## config.mk

```make
export PLATFORM = ihp-sg13g2
export DESIGN_NAME = lane_toggle_monitor
export DESIGN_NICKNAME = d
export VERILOG_FILES = /design/src/rtl/lane_toggle_monitor.sv
export SDC_FILE = /design/constraint.sdc
export NUM_CORES = 1
export LEC_CHECK = 0
export BUFFER_PORTS_ARGS = -buffer_cell sg13g2_buf_2
export CAP_MARGIN = 20
export CORE_ASPECT_RATIO = 0.9
export CORE_MARGIN = 20
export CORE_UTILIZATION = 30
export DETAILED_ROUTE_END_ITERATION = 10
export PLACE_DENSITY_LB_ADDON = 0.3
export SYNTH_ARGS = -nofsm -noshare
export SYNTH_HDL_FRONTEND = slang
export SYNTH_SLANG_ARGS = --single-unit
```

## constraint.sdc

```tcl
create_clock -name clk -period 1.26 [get_ports clk]
set_input_delay 0 -clock clk [delete_from_list [all_inputs] [get_ports clk]]
set_output_delay 0 -clock clk [all_outputs]
set_load 0.1 [all_outputs]
```

## src/rtl/lane_toggle_monitor.sv

```systemverilog
// lane_toggle_monitor: per-lane saturating rise/fall edge counters with a request/ack readout port.
// Sticky per-lane overflow flags are built only when LANE_TOGGLE_MONITOR_STICKY_EN is defined.
module lane_toggle_monitor #(
  parameter int WIDTH = 4,
  parameter int CNT_W = 8,
  parameter int IDX_W = 2
) (
  input  logic             clk,
  input  logic             rst_n,
  input  logic [WIDTH-1:0] din,
  input  logic             clear,
  input  logic             rd_req,
  input  logic [IDX_W-1:0] rd_idx,
  input  logic             rd_ack,
  output logic             rd_ready,
  output logic             rd_valid,
  output logic [CNT_W-1:0] rd_rise,
  output logic [CNT_W-1:0] rd_fall,
  output logic             rd_err,
  output logic             all_toggled,
  output logic [WIDTH-1:0] ovf
);

  typedef enum logic {RD_IDLE, RD_HOLD} rd_state_t;

  rd_state_t              rd_state;
  logic [WIDTH-1:0]       prev;
  logic                   primed;
  logic [WIDTH-1:0]       rise_vec;
  logic [WIDTH-1:0]       fall_vec;
  logic [WIDTH-1:0]       both_seen;
  logic [WIDTH*CNT_W-1:0] rise_bus;
  logic [WIDTH*CNT_W-1:0] fall_bus;
  logic [CNT_W-1:0]       sel_rise;
  logic [CNT_W-1:0]       sel_fall;
  logic                   sel_err;

  // primed masks the very first sample so the post-reset bus value is not taken as an edge
  always_ff @(posedge clk or negedge rst_n) begin
    if (!rst_n) begin
      prev   <= '0;
      primed <= 1'b0;
    end else begin
      prev   <= din;
      primed <= 1'b1;
    end
  end

  assign rise_vec = ~prev & din & {WIDTH{primed}};
  assign fall_vec = prev & ~din & {WIDTH{primed}};

  for (genvar i = 0; i < WIDTH; i++) begin : g_lane
    logic [CNT_W-1:0] rise_cnt;
    logic [CNT_W-1:0] fall_cnt;
    logic             rise_seen;
    logic             fall_seen;

    // clear takes priority over an edge arriving in the same cycle
    always_ff @(posedge clk or negedge rst_n) begin
      if (!rst_n) begin
        rise_cnt  <= '0;
        fall_cnt  <= '0;
        rise_seen <= 1'b0;
        fall_seen <= 1'b0;
      end else if (clear) begin
        rise_cnt  <= '0;
        fall_cnt  <= '0;
        rise_seen <= 1'b0;
        fall_seen <= 1'b0;
      end else begin
        if (rise_vec[i]) begin
          rise_seen <= 1'b1;
          if (rise_cnt != '1) rise_cnt <= rise_cnt + CNT_W'(1);
        end
        if (fall_vec[i]) begin
          fall_seen <= 1'b1;
          if (fall_cnt != '1) fall_cnt <= fall_cnt + CNT_W'(1);
        end
      end
    end

    assign rise_bus[i*CNT_W +: CNT_W] = rise_cnt;
    assign fall_bus[i*CNT_W +: CNT_W] = fall_cnt;
    assign both_seen[i]               = rise_seen & fall_seen;

`ifdef LANE_TOGGLE_MONITOR_STICKY_EN
    logic ovf_q;

    always_ff @(posedge clk or negedge rst_n) begin
      if (!rst_n) begin
        ovf_q <= 1'b0;
      end else if (!clear && ((rise_vec[i] && rise_cnt == '1) ||
                              (fall_vec[i] && fall_cnt == '1))) begin
        ovf_q <= 1'b1;
      end
    end

    assign ovf[i] = ovf_q;
`else
    assign ovf[i] = 1'b0;
`endif
  end

  // out-of-range index reads as zero counts with the error bit set
  always_comb begin
    sel_rise = '0;
    sel_fall = '0;
    sel_err  = 1'b1;
    for (int i = 0; i < WIDTH; i++) begin
      if (rd_idx == IDX_W'(i)) begin
        sel_rise = rise_bus[i*CNT_W +: CNT_W];
        sel_fall = fall_bus[i*CNT_W +: CNT_W];
        sel_err  = 1'b0;
      end
    end
  end

  always_ff @(posedge clk or negedge rst_n) begin
    if (!rst_n) begin
      all_toggled <= 1'b0;
    end else begin
      all_toggled <= &both_seen;
    end
  end

  // snapshot is taken from the counter registers before this cycle's edge update
  always_ff @(posedge clk or negedge rst_n) begin
    if (!rst_n) begin
      rd_state <= RD_IDLE;
      rd_ready <= 1'b1;
      rd_valid <= 1'b0;
      rd_rise  <= '0;
      rd_fall  <= '0;
      rd_err   <= 1'b0;
    end else begin
      case (rd_state)
        RD_IDLE: begin
          if (rd_req) begin
            rd_rise  <= sel_rise;
            rd_fall  <= sel_fall;
            rd_err   <= sel_err;
            rd_valid <= 1'b1;
            rd_ready <= 1'b0;
            rd_state <= RD_HOLD;
          end
        end
        RD_HOLD: begin
          if (rd_ack) begin
            rd_valid <= 1'b0;
            rd_ready <= 1'b1;
            rd_state <= RD_IDLE;
          end
        end
        default: begin
          rd_valid <= 1'b0;
          rd_ready <= 1'b1;
          rd_state <= RD_IDLE;
        end
      endcase
    end
  end

endmodule

```

==> results of run 1 <==
[how the worst min path moves through the flow]
stage,from,endpoint,slack (ns),cells past startpoint
5_1_grt,rd_idx[0],rd_rise[4],0.11,3
6_report,rd_idx[0],rd_rise[1],0.11,3
4_1_cts,rd_idx[0],rd_rise[4],0.09,3
3_5_place_dp,din[0],prev[0],0.12,1
3_3_place_gp,din[0],prev[0],0.12,1
2_1_floorplan,din[0],prev[0],0.03,0
[sequential cells by signal, summed over array words and instances (netlist names)]
name / count
g_lane.rise_cnt: 32
all_toggled: 1
rd_fall: 8
prev: 4
rd_state: 1
rd_valid: 1
g_lane.fall_cnt: 32
primed: 1
g_lane.rise_seen: 4
rd_ready: 1
g_lane.fall_seen: 4
rd_rise: 8
[worst max-delay path, cell delays in order, from the launching register on]
cell and delay, ns:
dfrbpq_1 0.26, nand3b_1 0.26, nor2_1 0.23, nand4_1 0.17
a21oi_1 0.10
[power breakdown]
group | internal, mW | switching [mW]
Combinational | 0.163 | 0.267
Clock | 1.94 | 0.941
Sequential | 4.24 | 0.0326
[routing by layer]
layer	global-route usage [%]	wire [um]	vias up
Metal5	0	0	-
Metal1	-	-	1925
Metal4	0	121	0
Metal2	11.1	7800	1652
Metal3	8.42	7710	38
[final cells by class]
class | count | area (um^2) | area share [%]
Clock buffer | 17 | 749 | 7.38
Inverter | 47 | 256 | 2.52
Clock inverter | 15 | 81.6 | 0.805
Multi-Input combinational cell | 303 | 3520 | 34.7
Timing Repair Buffer | 83 | 749 | 7.38
Tie cell | 6 | 43.5 | 0.429
Sequential cell | 97 | 4750 | 46.8
[cells by family after synthesis]
group | Yosys count | synth area share, %
and+or+nand+nor | 189 | 20.6
DFF | 97 | 53.8
buffers and inverters | 81 | 6.22
AOI/OAI and AO/OA | 76 | 7.91
muxes | 34 | 10.6
xor gates and xnor gates | 4 | 0.657
other | 2 | 0.164
[synth_stat cells (all sizes together)]
cell type and number:
mux4 16, nor3 35, o21ai 26, inv 47, xnor2 4, or4 2
mux2 18, and2 7, or2 3, nor4 4, dfrbpq 97, nor2b 24
and3 8, nor2 37, nand2 17, tiehi 1, buf 34, nand4 16
a221oi 1, nand3b 8, nand2b 5, a21o 1, and4 12, a21oi 48
tielo 1, nand3 11
[per-stage QoR]
stage | std cells | area [um^2]
floorplan | 487 | 8860
global placement | 527 | 9170
detailed placement | 527 | 9170
CTS | 568 | 10100
global route | 568 | 10100
finish | 568 | 10100
==> metrics.yaml, run 1 <==
timing:
  slew_headroom_pct: 89.3
  finalMaxSlewViolations: 0
  tightest_slew_ns: 0.269
  finalSetupTns_ns: 0
  finalWorstSetupSlack_ns: 0.121
  finalHoldViolCount: 0
  tmin_final_ns: 1.14
  total_setup_violations_reported_at_the_end_of_the_flow: 0
  fmaxAchievable_mhz: 878
  pins_over_their_fanout_limit: 1
  timing.hold.ws_ns: 0.105
  fin_crit_sh_pct: 90.4
  fin_worst_skew_ns: 0.00649
  rsz_0062_raised_after_global_routing: "no"
floorplanning:
  die_area_mm2: 0.0448
  row_count: 42
  well_tap_count: 0
  die_y_um: 203
  ioPinCount: 35
  design.core.area_mm2: 0.0287
  die_w_um: 221
  initial_core_utilization_pct: 30.8
placement:
  dpl_worst_slack_ns: 0.123
  number_of_i_o_port_buffers: 29
  half_perimeter_wire_length_of_the_detailed_placement_result_um: 12200
  routabilityCongestion: 0.471
clock_tree:
  post_cts.resized_instances: 0
  ctsLongestPathBuffers: 2
  clock-root-buffer: "buf_8"
  cts_hold_repair_buffers: 9
  cts_htree_levels: 4
  cts_made_buffers: 17
  cts.repair_timing.setup_buffer_count: 0
  tritoncts_num_sinks: 97
  clock_tree_from_tritoncts: "done"
  clk_latency_ns: 0.30
  clk_transition_reported_paths_ns: 0.03
status:
  outcome: "complete, but fails checks"
  violations: "fanout limit"
drt:
  drt_first_iter_violations: 142
  final_antenna_net_count: 0
  detail_route.vias_per_cell: 6.36
  detail_route.wirelength_um: 15600
  drt_first_pass_iters: 4
  routedWlPerCell_um: 27.5
  drc_errors: 0
  detailroute.via_count: 3615
critical_path:
  worstReg2RegStart: "primed"
  cp.required_ns: 1.43
  worstSetupStartpointType: "flop"
  critical_path.reg2reg.endpoint: "g_lane[1].rise_cnt[7]"
  worst_setup_path_end_kind: "flop"
  critical_path.endpoint: "g_lane[1].rise_cnt[7]"
  critPathMaxFanout: 8
  cp_data_arrival_time_ns: 1.31
  path_class: "flop to flop"
  r2r.worst_path.cells: 4
  timing_startpoint_of_the_critical_path: "primed"
  r2r_setup_slack_ns: 0.12
global_route:
  pin_count_of_the_biggest_net_entering_global_routing: 17
  grt_pass1_vias: 3738
  grt_remaining_overflow: 0
  track_usage_pct: 4.82
  wire_length_of_the_first_global_routing_pass_um: 24800
  grt_antenna_before_repair: 0
cells_and_area:
  layout_commonest_cell: "dfrbpq_1"
  layout-drive-gt1-share_pct: 10.2
  synthToLayoutAreaGrowth_pct: 14.9
  design.final.nets: 566
  final_cell_mix: "dfrbpq_1 (97), inv_1 (62), a21oi_1 (48)"
  filler_cell_count: 1790
  ant_cells: 0
  finalCoreUtilization_pct: 35.4
pwr:
  post-layout-total-power_mw: 7.58
  vdd_drop_max_v: 0.00887
  power.density_mw_per_mm2: 747
  static-leakage-power_nw: 1210
yosys:
  netlist_instances: 483
  seq_area_frac_synth_pct: 53.8
  netlist-cell-type-count: 30
  yosysWarnings: 1
  synthesized_area_per_cell_um2: 18.3
  yosysTopAreaCell: "dfrbpq_1"
  share_of_the_synthesized_area_in_the_top_cell_type_pct: 53.8
  synth.area.top_cells: "dfrbpq_1 (54%), mux4_1 (6.9%), a21oi_1 (4.9%)"
  syn_area_mm2: 0.00883
  synth-seq-cells: 97
flow_run:
  timing.max_cap.violations: 0
worst_hold_path:
  min-delay-path-class: "primary input to flop"
Note: power is estimated with default switching activity, not from simulation.
==> run 2, diff against run 1 <==
--- a/config.mk
+++ b/config.mk
@@ -10,8 +10,10 @@
 export CORE_ASPECT_RATIO = 0.9
 export CORE_MARGIN = 20
 export CORE_UTILIZATION = 30
+export CTS_BUF_LIST = sg13g2_buf_4
 export DETAILED_ROUTE_END_ITERATION = 10
 export PLACE_DENSITY_LB_ADDON = 0.3
+export SKIP_CTS_REPAIR_TIMING = 1
 export SYNTH_ARGS = -nofsm -noshare
 export SYNTH_HDL_FRONTEND = slang
 export SYNTH_SLANG_ARGS = --single-unit
==> constraint.sdc (replaced) <==
create_clock -name clk -period 1.2 [get_ports clk]
set_input_delay 0 -clock clk [delete_from_list [all_inputs] [get_ports clk]]
set_output_delay 0 -clock clk [all_outputs]
set_load 0.1 [all_outputs]
==> metrics.yaml, run 2 (synthesized netlist as in run 1, its figures left out) <==
status:
  outcome: "complete, but fails checks"
  violations: "fanout limit"
floorplanning:
  die_w_um: 221  # unchanged
  initial_core_utilization_pct: 30.8  # unchanged
  die_y_um: 203  # unchanged
  ioPinCount: 35  # unchanged
  row_count: 42  # unchanged
  well_tap_count: 0  # unchanged
  design.core.area_mm2: 0.0287  # unchanged
  die_area_mm2: 0.0448  # unchanged
global_route:
  grt_antenna_before_repair: 0  # unchanged
  wire_length_of_the_first_global_routing_pass_um: 25000  # +0.87%
  grt_remaining_overflow: 0  # unchanged
  grt_pass1_vias: 3718  # -0.54%
  track_usage_pct: 4.84  # +0.013 points
  pin_count_of_the_biggest_net_entering_global_routing: 17  # unchanged
cells_and_area:
  layout-drive-gt1-share_pct: 11.0  # +0.78 points
  layout_commonest_cell: "dfrbpq_1"
  fin_area_mm2: 0.00974  # -4.1%
  ant_cells: 0  # unchanged
  design.final.nets: 571  # +0.88%
  top_regs: "g_lane.fall_cnt (32), g_lane.rise_cnt (32)"
  synthToLayoutAreaGrowth_pct: 10.2
  finish.cell_count_without_fillers: 573  # +0.88%
  final_cell_mix: "dfrbpq_1 (97), inv_1 (62), a21oi_1 (48)"
clock_tree:
  clk_transition_reported_paths_ns: 0.05  # +0.02 ns
  cts_htree_levels: 4  # unchanged
  clk_latency_ns: 0.30  # about the same
  clock_tree_from_tritoncts: "done"
  tritoncts_num_sinks: 97  # unchanged
  cts_made_buffers: 17  # unchanged
  ctsLongestPathBuffers: 2  # unchanged
  clock-root-buffer: "buf_4"
timing:
  finalSetupTns_ns: 0  # unchanged
  finalMaxSlewViolations: 0  # unchanged
  fmaxAchievable_mhz: 911  # +3.7%
  pins_over_their_fanout_limit: 1  # unchanged
  fin_crit_sh_pct: 91.5  # +1.1 points
  finalHoldViolCount: 0  # unchanged
  rsz_0062_raised_after_global_routing: "yes"
  tightest_slew_ns: 0.297  # +0.0285 ns
  total_setup_violations_reported_at_the_end_of_the_flow: 0  # unchanged
  slew_headroom_pct: 88.2  # -1.1 points
  timing.hold.ws_ns: 0.0895  # -0.0160 ns
  tmin_final_ns: 1.10  # -0.0408 ns
  fin_worst_skew_ns: 0.00818  # +0.00169 ns
drt:
  drc_errors: 0  # unchanged
  routedWlPerCell_um: 27.5  # -0.19%
  detail_route.vias_per_cell: 6.34  # -0.43%
  detailroute.via_count: 3631  # +0.44%
  drt_first_pass_iters: 4  # unchanged
  final_antenna_net_count: 0  # unchanged
  detail_route.wirelength_um: 15700  # +0.68%
  drt_first_iter_violations: 123  # -13%
critical_path:
  cpMaxStageDelayCell: "dfrbpq_1"
  critPathMaxFanout: 8  # unchanged
  r2r.worst_path.cells: 5  # +1
  cp_data_arrival_time_ns: 1.28  # -0.03 ns
  worst_setup_path_end_kind: "flop"
  cp.required_ns: 1.38  # -0.05 ns
  timing.critical_path.cells: "nand3b_1 > buf_1 > nor4_1 > xnor2_1 > nor2_1"
  worstSetupStartpointType: "flop"
  critPathMaxStageDelay_ns: 0.27  # about the same
  path_class: "flop to flop"
pwr:
  static-leakage-power_nw: 1220  # +0.78%
  power.density_mw_per_mm2: 638  # -15%
  post-layout-total-power_mw: 6.21  # -18%
  vdd_drop_max_v: 0.00778  # -12%
worst_hold_path:
  min-delay-path-class: "primary input to flop"
  holdPathStages: 3  # unchanged
placement:
  dpl_cell_area_mm2: 0.00922  # +0.57%
  routabilityCongestion: 0.471  # about the same
  cell_count_after_placement: 531  # +0.76%
  half_perimeter_wire_length_of_the_detailed_placement_result_um: 12100  # about the same
  number_of_i_o_port_buffers: 29  # unchanged
flow_run:
  timing.max_cap.violations: 0  # unchanged
[run 2: changes by cell type in the layout (fill, tap and decap cells not counted)]
cell and delta:
buf_2 -3, buf_4 +21, nor3_2 +1, nor2_1 -2, buf_1 +3, nor2_2 +2
nor3_1 -1, buf_16 -16
[run 2: through the flow]
stage / utilization [%] / worst slack, ns
after floorplan: - / 0.242
after global placement: 32.2 / 0.149
after detailed placement: 32.2 / 0.113
after CTS: 33.3 / 0.0883
after global routing: 34.0 / -0.00278
final: 34.0 / 0.102
[run 2: layer usage]
| layer | GRT usage (%) | vias to the layer above | wire length (um) |
|---|---|---|---|
| Metal2 | 11.1 | 1634 | 7830 |
| Metal1 | - | 1927 | - |
| Metal5 | 0 | - | 7 |
| Metal4 | 0 | 6 | 244 |
| Metal3 | 8.47 | 64 | 7650 |
[run 2: final cells by class]
type | instances | area (um^2)
timing repair buffer | 88 | 826
tie | 6 | 43.5
inverter | 47 | 256
sequential | 97 | 4750
clock buffer | 17 | 247
clock inverter | 15 | 81.6
multi-input combinational | 303 | 3530
fill | 1831 | 18900
[run 2: worst paths after layout]
path / slack (ns) / endpoint / startpoint
setup / recovery: 0.10 / g_lane[1].rise_cnt[5] / primed
hold / removal: 0.09 / rd_rise[4] / rd_idx[0]
setup reg to reg: 0.10 / g_lane[1].rise_cnt[5] / primed
hold reg to reg: 0.29 / all_toggled / g_lane[3].rise_seen
max in group asynchronous: 0.42 / rd_fall[4] / rst_n
min in group asynchronous: 0.33 / g_lane[1].fall_cnt[0] / rst_n
[run 2: critical path, delay by kind of cell (launching register included)]
kind	cells	cell delay (ns)
DFF	1	0.27
and+or+nand+nor	3	0.41
buffers and inverters	1	0.15
xor gates and xnor gates	1	0.15
[run 2: power by group]
part	switching [mW]	internal [mW]
Sequential	0.0339	4.43
Combinational	0.281	0.176
Clock	0.731	0.556
Total	1.05	5.16
